===== config.mk =====
export PLATFORM = asap7
export DESIGN_NAME = input_conditioner
export DESIGN_NICKNAME = d
export VERILOG_FILES = /design/src/rtl/input_conditioner.sv
export SDC_FILE = /design/constraint.sdc
export NUM_CORES = 1
export LEC_CHECK = 0
export BUFFER_PORTS_ARGS = -buffer_cell BUFx4_ASAP7_75t_R
export CORE_MARGIN = 2
export CORE_UTILIZATION = 55
export CORNER = TC
export DETAILED_ROUTE_END_ITERATION = 16
export PLACE_DENSITY = 0.8
export SYNTH_ARGS = -nofsm -noshare
export SYNTH_HDL_FRONTEND = slang
export SYNTH_SLANG_ARGS = --single-unit

===== constraint.sdc =====
# times in ps, capacitances in fF
create_clock -name clk -period 262 [get_ports clk]
set_input_delay 39.3 -clock clk [delete_from_list [all_inputs] [get_ports clk]]
set_output_delay 39.3 -clock clk [all_outputs]
set_load 3 [all_outputs]

===== src/rtl/input_conditioner.sv =====
// Button/switch input conditioner: two-flop synchronisers followed by
// per-channel debounce state machines with one-cycle event strobes.
module input_conditioner #(
  parameter int DB_COUNT = 20000,
  parameter int CNT_W    = 16,
  parameter int SW_W     = 3
) (
  input  logic            clk,
  input  logic            rst_n,
  input  logic            ena,
  input  logic            btn_raw,
  input  logic [SW_W-1:0] sw_raw,
  output logic            btn_level,
  output logic            btn_pulse,
  output logic [SW_W-1:0] sw_stable,
  output logic            sw_changed
);

  typedef enum logic {
    STABLE  = 1'b0,
    PENDING = 1'b1
  } db_state_e;

  localparam logic [CNT_W-1:0] CNT_LAST = CNT_W'(DB_COUNT - 1);
  localparam logic [CNT_W-1:0] CNT_ONE  = CNT_W'(1);

  logic            btn_m_q, btn_s_q;
  logic [SW_W-1:0] sw_m_q, sw_s_q;

  db_state_e       bst_q, bst_d;
  logic [CNT_W-1:0] bcnt_q, bcnt_d;
  logic            btn_level_q, btn_level_d;
  logic            btn_pulse_q, btn_pulse_d;

  db_state_e       sst_q, sst_d;
  logic [CNT_W-1:0] scnt_q, scnt_d;
  logic [SW_W-1:0] sw_cand_q, sw_cand_d;
  logic [SW_W-1:0] sw_stable_q, sw_stable_d;
  logic            sw_changed_q, sw_changed_d;

  // Synchronisers run every cycle regardless of ena.
  always_ff @(posedge clk or negedge rst_n) begin
    if (!rst_n) begin
      btn_m_q <= 1'b0;
      btn_s_q <= 1'b0;
      sw_m_q  <= '0;
      sw_s_q  <= '0;
    end else begin
      btn_m_q <= btn_raw;
      btn_s_q <= btn_m_q;
      sw_m_q  <= sw_raw;
      sw_s_q  <= sw_m_q;
    end
  end

  // Button debounce: a new level must hold DB_COUNT enabled edges.
  always_comb begin
    bst_d       = bst_q;
    bcnt_d      = bcnt_q;
    btn_level_d = btn_level_q;
    btn_pulse_d = 1'b0;
    if (ena) begin
      unique case (bst_q)
        STABLE: begin
          if (btn_s_q != btn_level_q) begin
            bst_d  = PENDING;
            bcnt_d = CNT_ONE;
          end else begin
            bcnt_d = '0;
          end
        end
        PENDING: begin
          if (btn_s_q == btn_level_q) begin
            bst_d  = STABLE;
            bcnt_d = '0;
          end else if (bcnt_q == CNT_LAST) begin
            btn_level_d = btn_s_q;
            btn_pulse_d = btn_s_q;
            bcnt_d      = '0;
            bst_d       = STABLE;
          end else begin
            bcnt_d = bcnt_q + CNT_ONE;
          end
        end
        default: bst_d = STABLE;
      endcase
    end
  end

  // Switch debounce: any further movement restarts the count on the new vector.
  always_comb begin
    sst_d        = sst_q;
    scnt_d       = scnt_q;
    sw_cand_d    = sw_cand_q;
    sw_stable_d  = sw_stable_q;
    sw_changed_d = 1'b0;
    if (ena) begin
      unique case (sst_q)
        STABLE: begin
          if (sw_s_q != sw_stable_q) begin
            sst_d     = PENDING;
            sw_cand_d = sw_s_q;
            scnt_d    = CNT_ONE;
          end else begin
            scnt_d = '0;
          end
        end
        PENDING: begin
          if (sw_s_q == sw_stable_q) begin
            sst_d  = STABLE;
            scnt_d = '0;
          end else if (sw_s_q != sw_cand_q) begin
            sw_cand_d = sw_s_q;
            scnt_d    = CNT_ONE;
          end else if (scnt_q == CNT_LAST) begin
            sw_stable_d  = sw_cand_q;
            sw_changed_d = 1'b1;
            scnt_d       = '0;
            sst_d        = STABLE;
          end else begin
            scnt_d = scnt_q + CNT_ONE;
          end
        end
        default: sst_d = STABLE;
      endcase
    end
  end

  // Debounce state, counters and registered outputs.
  always_ff @(posedge clk or negedge rst_n) begin
    if (!rst_n) begin
      bst_q        <= STABLE;
      bcnt_q       <= '0;
      btn_level_q  <= 1'b0;
      btn_pulse_q  <= 1'b0;
      sst_q        <= STABLE;
      scnt_q       <= '0;
      sw_cand_q    <= '0;
      sw_stable_q  <= '0;
      sw_changed_q <= 1'b0;
    end else begin
      bst_q        <= bst_d;
      bcnt_q       <= bcnt_d;
      btn_level_q  <= btn_level_d;
      btn_pulse_q  <= btn_pulse_d;
      sst_q        <= sst_d;
      scnt_q       <= scnt_d;
      sw_cand_q    <= sw_cand_d;
      sw_stable_q  <= sw_stable_d;
      sw_changed_q <= sw_changed_d;
    end
  end

  assign btn_level  = btn_level_q;
  assign btn_pulse  = btn_pulse_q;
  assign sw_stable  = sw_stable_q;
  assign sw_changed = sw_changed_q;

endmodule

==> qor.csv, run 1 <==
stage,metric,value,unit
run_status,status,finished with violations,
run_status,violations,negative setup slack,
worst_setup_path,required,310,ps
floorplan,start_util,58.4,%
route,drt_iter0_markers,83,
grt,grt_max_degree,52,
power,p_leak,38.5,nW
flow_run,max-cap-violations,0,
worst_setup_path,r2r_cells,5,
floorplan,rows,29,
sta,timing.final.max_slew_violations,0,
floorplan,chipHeight,12.2,um
power,switching_share,32.7,%
route,drc_errors,0,
worst_setup_path,cpPeakStageDelay,69,ps
floorplan,die_area,150,um2
final_layout,nets,372,
sta,holdWs,7.93,ps
route,vias,2651,
worst_setup_path,rr_endpoint,bcnt_q[15],
worst_setup_path,arrival,322,ps
worst_setup_path,worstPathCellList,OR5x1 > OR5x1 > OR4x1 > XNOR2x1 > NOR2x2,
grt,track_usage,5.37,%
synthesis,ys_seq_elements,51,
placed_design,place_congestion,0.560,
route,routed_via_density,6.25,
min_path,hold_class,in -> async,
placed_design,io_buffer_count,12,
floorplan,die_w,12.2,um
final_layout,diodes,0,
clocking,cts_root_buf,BUFx2,
synthesis,synth-seq-area-share,51.9,%
worst_setup_path,end_kind,register,
synthesis,netlist_area,37.3,um2
worst_setup_path,criticalPathCategory,reg -> reg,
worst_setup_path,slowest_stage,DFFASRHQNx1,
final_layout,postLayoutCellArea,48.5,um2
placed_design,placed_area,45.8,um2
grt,grt_overflow,0,
sta,fin_ws,-11.9,ps
clocking,cts_tree,done,
final_layout,fin_cells,424,
sta,hold_viol,0,
sta,clock.fmax,3.65,GHz
synthesis,synth.avg_cell_area,0.157,um2
final_layout,final_layout_size_suffix_gt1_share,36.9,%
route,drtPass1Iterations,2,
sta,setup_violations,13,
sta,fin_worst_skew,7.42,ps
grt,grt_pass1_vias,2461,
synthesis,synth_async_sr_flop_share,100,%
power,ir_worst_vdd,2.61,mV
placed_design,hpwlAfterDp,473,um
final_layout,utilization,75.9,%
sta,rsz0062_at_grt,yes,
floorplan,ios,13,
power,power.switching,0.115,mW
sta,tightestPinTransition,127,ps
synthesis,ys_types,24,
power,pwr-share-clk,34.3,%
clocking,clkTransAtPathRegs,47,ps
route,antenna_left,0,
clocking,cts_sinks,51,
placed_design,dpl.cell_count,395,
sta,period_needed,274,ps
clocking,clk_path_buf_depth,2,
clocking,numCtsBuffers,5,
route,detail_route.wl_per_cell,1.56,um
grt,grt_pass1_wl,1090,um
floorplan,core_area,63.8,um2
route,wl,660,um
final_layout,final_common_cell,BUFx3,
worst_setup_path,ff2ff_setup_slack,-12,ps
worst_setup_path,cp-start-kind,register,
synthesis,ys.flop_type,DFFASRHQNx1,
synthesis,yosys_warnings,1,
sta,tns,-60.0,ps
clocking,h-tree-depth,2,
synthesis,syn-instance-count,237,
worst_setup_path,cp_max_fo,4,
worst_setup_path,cp_common_cell,OR5x1,
power,pwr-share-comb,19.3,%
sta,slew_headroom,60.3,%
final_layout,layout_common_cells,"BUFx3, DFFASRHQNx1, TIEHIx1",
final_layout,area_growth,30.0,%
sta,post-route-period-util,105,%
worst_setup_path,worst_r2r_startpoint,bcnt_q[11],
power,seqPwrFrac,46.4,%
power,internal-power,0.236,mW
power,p_per_area,7240,nW/um2
clocking,clk_latency,59,ps
==> layer usage <==
metal / up-vias / routed length, um / track usage, %
M6: 0 / 0 / 0
M1: 1007 / - / -
M4: 17 / 60 / 1.51
M2: 1468 / 227 / 11.5
M7: - / 0 / 0
M3: 159 / 360 / 11.8
M5: 0 / 12 / 1.09
==> registers in the layout (all words and copies together) (netlist names) <==
| name | flops |
|---|---|
| bcnt_q | 16 |
| scnt_q | 16 |
| sw_cand_q | 3 |
| sw_m_q | 3 |
| sw_s_q | 3 |
| sw_stable | 3 |
| bst_q | 1 |
| btn_level | 1 |
| btn_m_q | 1 |
| btn_pulse | 1 |
| btn_s_q | 1 |
| sst_q | 1 |
| sw_changed | 1 |
==> worst max-delay path by stage <==
stage	startpoint	to	depth (start not counted)
after floorplan	bcnt_q[10]	bcnt_q[15]	5
after global placement	bcnt_q[11]	bcnt_q[15]	5
after detailed placement	bcnt_q[11]	bcnt_q[15]	5
after CTS	bcnt_q[11]	bcnt_q[15]	5
after global routing	bcnt_q[11]	bcnt_q[15]	5
final	bcnt_q[11]	bcnt_q[15]	5
==> per-stage QoR <==
step	total power [mW]	setup WS (ps)
floorplan	0.208	-21.0
CTS	0.348	-11.3
finish	0.351	-11.9
global route	0.361	-20.4
detailed placement	0.228	-10.9
global placement	0.227	-7.43
==> Yosys cell counts (2+ instances only) <==
cell type	number	area (um2)
DFFASRHQNx1	51	19.3
INVx1	24	1.05
AND3x1	22	1.92
AND2x2	17	1.49
OR3x1	17	1.49
OR4x1	17	1.74
NAND2x1	15	1.31
OR2x2	10	0.875
XOR2x2	10	1.60
OAI21x1	9	1.05
OR5x1	8	0.933
XNOR2x2	8	1.28
AOI21x1	7	0.816
BUFx2	6	0.437
AO21x1	3	0.262
OA21x2	3	0.306
NOR2x1	2	0.175
XNOR2x1	2	0.350
==> critical path, delay by kind of cell, from the launching register on <==
kind / cells / cell delay (ps)
simple gates: 4 / 165
xor+xnor: 1 / 29
flops: 1 / 69
==> power groups by stage <==
| stage | Clock [mW] | Sequential, mW | Combinational, mW |
|---|---|---|---|
| finish | 0.120 | 0.163 | 0.0678 |
| global route | 0.127 | 0.163 | 0.0712 |
| global placement | 0 | 0.168 | 0.0583 |
| floorplan | 0 | 0.171 | 0.0365 |
| CTS | 0.121 | 0.163 | 0.0640 |
| detailed placement | 0 | 0.169 | 0.0590 |
==> repair_timing <==
| action | 4_1_cts | 5_1_grt |
|---|---|---|
| setup buffers | 6 | 5 |
| resized for setup | 1 | 2 |
| setup endpoints to repair | 22 | 24 |
| hold buffers | 9 | 0 |
| cloned | 0 | 1 |
| pin swaps | 13 | 17 |
| endpoints found under the hold margin | 19 | 0 |
==> cells by family after synthesis <==
logic type      after synthesis  synth area share (%)
simple gates                112                  28.2
flops                        51                  51.9
buf+inv                      30                  3.99
compound gates               23                  7.16
xor+xnor                     20                  8.68
other cells                   1                 0.117
==> cell type report <==
type                            count  area (um2)
Clock buffer                        7       0.714
Clock inverter                      1      0.0875
Fill cell                         320        15.4
Inverter                           24        1.05
Multi-Input combinational cell    156        16.6
Sequential cell                    51        19.3
Tap cell                           58        1.69
Tie cell                           51        2.23
Timing Repair Buffer               76        6.81
Power figures use the tool's default switching activity.
==> inputs of run 2 (changes only) <==
Settings changed: PLACE_DENSITY 0.8 to 0.74.
==> run 2 against run 1 <==
  * The flow still finishes with violations (negative setup slack)
  * Global-route usage is 0.15 points lower
  * Clock power decreased by 4%
  * Sequential share of layout area is 0.40 points lower
  * Wire length decreased by 6.1%
  * Final area increased by 1.0%
  * Die area unchanged
  * Via count decreased by 2.0%
  * Cell count is 1.4% higher
  * Non-clock buffer count increased by 8
  * Worst hold slack improved by 3.0 ps
  * Utilization is 0.78 points higher
  * Fmax fell by 0.81%
  * Critical path type unchanged
  * Largest cell class unchanged
  * Highest routed layer unchanged
==> qor.csv, run 2 (synthesized netlist as in run 1, its figures left out) <==
stage,metric,value,unit,change
sta,period_needed,276,ps,+2.24 ps
placed_design,hpwlAfterDp,449,um,-5.1%
clocking,clkTransAtPathRegs,44,ps,-3 ps
final_layout,fin_cells,430,,+1.4%
clocking,clk_path_buf_depth,2,,unchanged
run_status,status,finished with violations,,
sta,timing.final.max_slew_violations,0,,unchanged
route,antenna_left,0,,unchanged
clocking,cts_tree,done,,
worst_setup_path,criticalPathCategory,reg -> reg,,
run_status,violations,negative setup slack,,
clocking,cts_root_buf,BUFx2,,
route,vias,2599,,-2.0%
floorplan,ios,13,,unchanged
final_layout,top_regs,"bcnt_q (16), scnt_q (16)",,
worst_setup_path,cp_max_fo,4,,unchanged
floorplan,die_w,12.2,um,unchanged
final_layout,layout_common_cells,"BUFx3, DFFASRHQNx1, TIEHIx1",,
final_layout,nets,379,,+1.9%
power,p_leak,39.7,nW,+3.2%
power,ir_worst_vdd,3.22,mV,+23%
route,drtPass1Iterations,3,,+1
placed_design,io_buffer_count,12,,unchanged
sta,rsz0062_at_grt,yes,,
worst_setup_path,cp-start-kind,register,,
final_layout,area_growth,31.4,%,
power,power.switching,0.107,mW,-6.3%
route,routed_via_density,6.04,,-3.3%
power,internal-power,0.238,mW,+0.68%
sta,setup_violations,13,,unchanged
sta,fin_ws,-14.1,ps,-2.24 ps
final_layout,final_common_cell,BUFx3,,
grt,grt_overflow,0,,unchanged
clocking,cts_sinks,51,,unchanged
sta,clock.fmax,3.62,GHz,-0.81%
sta,slew_headroom,62.8,%,+2.5 points
final_layout,diodes,0,,unchanged
floorplan,core_area,63.8,um2,unchanged
route,wl,620,um,-6.1%
power,pwr-share-comb,19.5,%,+0.2 points
sta,hold_viol,0,,unchanged
worst_setup_path,required,305,ps,-5 ps
route,drt_iter0_markers,80,,-3.6%
floorplan,chipHeight,12.2,um,unchanged
power,switching_share,31.1,%,-1.6 points
grt,grt_pass1_wl,1060,um,-3.0%
grt,grt_pass1_vias,2452,,-0.37%
sta,tightestPinTransition,119,ps,-8.04 ps
clocking,h-tree-depth,2,,unchanged
route,detail_route.wl_per_cell,1.44,um,-7.4%
power,pwr-share-clk,33.3,%,-1.0 points
route,drc_errors,0,,unchanged
placed_design,place_congestion,0.551,,-1.7%
final_layout,fillers,318,,-0.63%
grt,track_usage,5.22,%,-0.15 points
power,seqPwrFrac,47.1,%,+0.7 points
flow_run,max-cap-violations,0,,unchanged
final_layout,utilization,76.7,%,+0.78 points
min_path,hold_class,in -> async,,
worst_setup_path,end_kind,register,,
floorplan,rows,29,,unchanged
floorplan,die_area,150,um2,unchanged
placed_design,dpl.cell_count,397,,+0.51%
grt,grt_max_degree,52,,unchanged
sta,post-route-period-util,105,%,+0.85 points
worst_setup_path,arrival,319,ps,-3 ps
final_layout,final_layout_size_suffix_gt1_share,37.9,%,+1.0 points
floorplan,start_util,58.4,%,unchanged
clocking,numCtsBuffers,5,,unchanged
clocking,clk_latency,57,ps,-2 ps
power,p_per_area,7050,nW/um2,-2.6%
sta,fin_worst_skew,6.08,ps,-1.34 ps
-- run 2: cell count changes in the layout (fill, tap and decap cells not counted), sizes merged --
cell	change
INV	-1
AND2	-1
BUF	+8
-- run 2: layout make-up --
cell class / instances / area [um2] / share of cell area, %
clock buffers: 7 / 0.744 / 1.52
inverters: 24 / 1.05 / 2.14
multi-input cells: 155 / 16.5 / 33.6
flip-flops and latches: 51 / 19.3 / 39.5
well taps: 58 / 1.69 / 3.45
tie cells: 51 / 2.23 / 4.55
repair buffers: 84 / 7.45 / 15.2
-- run 2: final timing paths --
check	depth (start not counted)	to	slack (ps)	start
worst max-delay path	5	bcnt_q[15]	-14	bcnt_q[11]
worst min-delay path	2	scnt_q[12]	11	rst_n
worst max register to register	5	bcnt_q[15]	-14	bcnt_q[11]
worst min register to register	1	sw_s_q[2]	43	sw_m_q[2]
max in group asynchronous	2	bcnt_q[15]	212	rst_n
min in group clk	3	sw_m_q[1]	16	sw_raw[1]
-- run 2: what timing repair did --
item	4_1_cts	5_1_grt
gates resized for setup	1	0
hold buffers	9	0
endpoints found under the hold margin	9	0
endpoints found under the setup margin	27	19
setup buffers	8	9
cloned	0	0
pin swaps	20	9
-- run 2: worst max-delay path: stages (launching register included) --
cell and delay (ps):
DFFASRHQNx1 69, OR5x1 53, OR5x1 57, OR4x1 46, XNOR2x1 29, NOR2x2 11
-- run 2: per-stage QoR --
stage	hold WS [ps]	setup slack (ps)	area, um2	total power [mW]	TNS, ps
finish	10.9	-14.1	49.0	0.345	-57.3
global route	10.4	-21.1	49.0	0.360	-148
CTS	14.2	-13.1	48.2	0.345	-53.4
detailed placement	47.6	-10.9	46.0	0.228	-55.3
global placement	46.8	-8.35	46.0	0.228	-24.3
floorplan	18.1	-21.0	39.6	0.208	-127
-- run 2: layer usage --
layer / vias up / routed length [um] / GRT usage, %
M7: - / 0 / 0
M6: 0 / 0 / 0
M5: 0 / 10 / 1.12
M4: 14 / 49 / 1.51
M3: 116 / 329 / 11.3
M2: 1449 / 230 / 11.3
M1: 1020 / - / -
-- run 2: power groups by stage --
stage | clock, mW | sequential (mW) | combinational, mW
final | 0.115 | 0.163 | 0.0674
after global routing | 0.126 | 0.163 | 0.0711
after CTS | 0.117 | 0.163 | 0.0661
after detailed placement | 0 | 0.168 | 0.0598
after global placement | 0 | 0.168 | 0.0595
after floorplan | 0 | 0.171 | 0.0365
==> inputs of run 3 (changes only) <==
Settings changed: ABC_AREA from default to 1.
==> run 3 against run 2 <==
  * The run now ends clean
  * Cell count is 14% higher
  * Critical path depth increased by 1
  * First-iteration DRC count fell by 41%
  * Worst setup slack better by 17 ps
  * Largest cell class is now multi-input combinational cells
==> qor.csv, run 3 <==
stage,metric,value,unit,change
run_status,status,"complete, no violations",,
synthesis,ys_seq_elements,51,,unchanged
sta,timing.final.max_slew_violations,0,,unchanged
worst_setup_path,required,303,ps,-2 ps
placed_design,place_congestion,0.551,,about the same
grt,grt_max_degree,52,,unchanged
final_layout,diodes,0,,unchanged
worst_setup_path,end_kind,register,,
final_layout,final_layout_size_suffix_gt1_share,31.1,%,-6.8 points
sta,tns,0,ps,+57.3 ps
route,wl,697,um,+12%
route,drt_iter0_markers,47,,-41%
grt,grt_overflow,0,,unchanged
final_layout,layout_common_cells,"DFFASRHQNx1, TIEHIx1, NAND2x1",,
final_layout,top_regs,"bcnt_q (16), scnt_q (16)",,
floorplan,die_w,13.1,um,+7.1%
synthesis,synth_top_area_cell,DFFASRHQNx1,,
synthesis,synth_common_cells,"DFFASRHQNx1, NAND2x1, INVx1",,
power,p_per_area,5950,nW/um2,-16%
floorplan,ios,13,,unchanged
floorplan,die_area,172,um2,+15%
worst_setup_path,cp-start-kind,register,,
sta,slew_headroom,61.5,%,-1.3 points
power,p_leak,39.7,nW,about the same
grt,grt_pass1_wl,1200,um,+14%
synthesis,yosys_warnings,1,,unchanged
synthesis,yosysMostFrequentCell,DFFASRHQNx1,,
synthesis,ys_types,28,,+17%
placed_design,placed_area,52.9,um2,+15%
synthesis,syn-instance-count,317,,+34%
route,drc_errors,0,,unchanged
synthesis,synth.avg_cell_area,0.144,um2,-8.6%
clocking,clkTransAtPathRegs,44,ps,about the same
placed_design,pre_cts_ws,3.26,ps,+14.2 ps
worst_setup_path,arrival,300,ps,-19 ps
grt,grt_pass1_vias,2612,,+6.5%
route,detail_route.wl_per_cell,1.42,um,-1.5%
power,ir_worst_vdd,2.22,mV,-31%
min_path,hold_class,in -> reg,,
route,antenna_left,0,,unchanged
sta,post-route-period-util,98.8,%,-6.6 points
clocking,cts_tree,done,,
synthesis,synth_async_sr_flop_share,100,%,unchanged
sta,clock.fmax,3.86,GHz,+6.7%
final_layout,nets,432,,+14%
floorplan,chipHeight,13.1,um,+7.1%
route,vias,2841,,+9.3%
synthesis,synth_top_area_share,42.4,%,-9.4 points
floorplan,rows,33,,+14%
synthesis,netlist_top_cells_area,"DFFASRHQNx1, NAND2x1, NOR2x1",,
sta,hold_viol,0,,unchanged
sta,tightestPinTransition,123,ps,+4.28 ps
clocking,clk_path_buf_depth,2,,unchanged
grt,track_usage,5.30,%,+0.076 points
clocking,h-tree-depth,2,,unchanged
route,drtPass1Iterations,2,,-1
final_layout,area_growth,20.3,%,
sta,rsz0062_at_grt,yes,,
sta,fin_ws,3.19,ps,+17.3 ps
sta,period_needed,259,ps,-17.3 ps
clocking,clk_latency,57,ps,about the same
sta,setup_violations,0,,-13
route,routed_via_density,5.79,,-4.3%
floorplan,core_area,80.4,um2,+26%
synthesis,netlist_area,45.6,um2,+22%
placed_design,io_buffer_count,12,,unchanged
clocking,numCtsBuffers,5,,unchanged
placed_design,hpwlAfterDp,544,um,+21%
worst_setup_path,cp_max_fo,6,,+2
sta,fin_worst_skew,5.91,ps,-0.168 ps
clocking,cts_root_buf,BUFx2,,
synthesis,ys.flop_type,DFFASRHQNx1,,
worst_setup_path,criticalPathCategory,reg -> reg,,
flow_run,max-cap-violations,0,,unchanged
clocking,cts_sinks,51,,unchanged
final_layout,postLayoutCellArea,54.9,um2,+12%
synthesis,synth-seq-area-share,42.4,%,-9.4 points
floorplan,start_util,56.7,%,-1.7 points
## run 3: cell types whose count changed after synthesis, sizes merged, moves of 4 or more
cell and change:
NOR2 +52, NAND2 +36, INV +22, OR4 -17, NAND3 +16, OR3 -14
OAI21 +13, AND2 -8, OR5 -8, AND3 -5, NOR3 +5, AOI21 -4
XNOR2 -4
## run 3: final cells by class
type / count / area, um2
Clock buffer: 6 / 0.437
Clock inverter: 1 / 0.0729
Fill cell: 429 / 25.5
Inverter: 46 / 2.13
Multi-Input combinational cell: 215 / 23.7
Sequential cell: 51 / 19.3
Tap cell: 66 / 1.92
Tie cell: 51 / 2.23
Timing Repair Buffer: 55 / 5.00
## run 3: worst max-delay path: stages (launching register included)
cell,delay [ps]
DFFASRHQNx1,72
NOR2x1,25
NAND2x2,25
NOR2x1,22
NAND3x1,37
OR2x2,33
AND3x2,27
## run 3: where the power goes
part	switching, mW	total, mW	internal [mW]
Clock	0.0696	0.0946	0.0250
Sequential	0.00686	0.158	0.151
Combinational	0.0461	0.0738	0.0277
## run 3: worst paths after layout
| kind | from | to | slack [ps] | cells past startpoint |
|---|---|---|---|---|
| setup reg to reg | bcnt_q[3] | bcnt_q[13] | 3 | 6 |
| hold reg to reg | btn_m_q | btn_s_q | 42 | 1 |
| min in group asynchronous | rst_n | sw_changed | 10 | 2 |
| max in group asynchronous | rst_n | scnt_q[9] | 215 | 2 |
| setup / recovery | bcnt_q[3] | bcnt_q[13] | 3 | 6 |
| hold / removal | ena | sst_q | 6 | 2 |
## run 3: layer usage
metal | GRT usage, % | wire, um | share of wire, % | vias to the layer above
M7 | 0 | 0 | 0 | -
M6 | 0 | 0 | 0 | 0
M5 | 1.11 | 21 | 3.0 | 0
M4 | 1.39 | 48 | 6.9 | 19
M3 | 10.5 | 338 | 48 | 101
M2 | 12.8 | 288 | 41 | 1575
M1 | - | - | - | 1146
## run 3: metrics by stage
step           power, mW  instances  util [%]  hold slack (ps)
2_1_floorplan      0.216        367         -             18.1
3_3_place_gp       0.230        468      65.8             46.9
3_5_place_dp       0.231        468      65.8             48.9
4_1_cts            0.325        485      67.4             6.10
5_1_grt            0.340        491      68.3             3.86
6_report           0.327        491      68.3             6.30
## run 3: logic make-up after synthesis
group,Yosys count,share of synthesized area [%]
compound gates,33,8.16
xor+xnor,14,4.93
buf+inv,50,5.60
flops,51,42.4
other cells,1,0.0960
simple gates,168,38.8
## run 3: what timing repair did
action	4_1_cts	5_1_grt
hold buffers	9	0
setup buffers	1	6
pin swaps	0	3
hold endpoints to repair	8	0
gates resized for setup	0	8
endpoints found under the setup margin	1	27
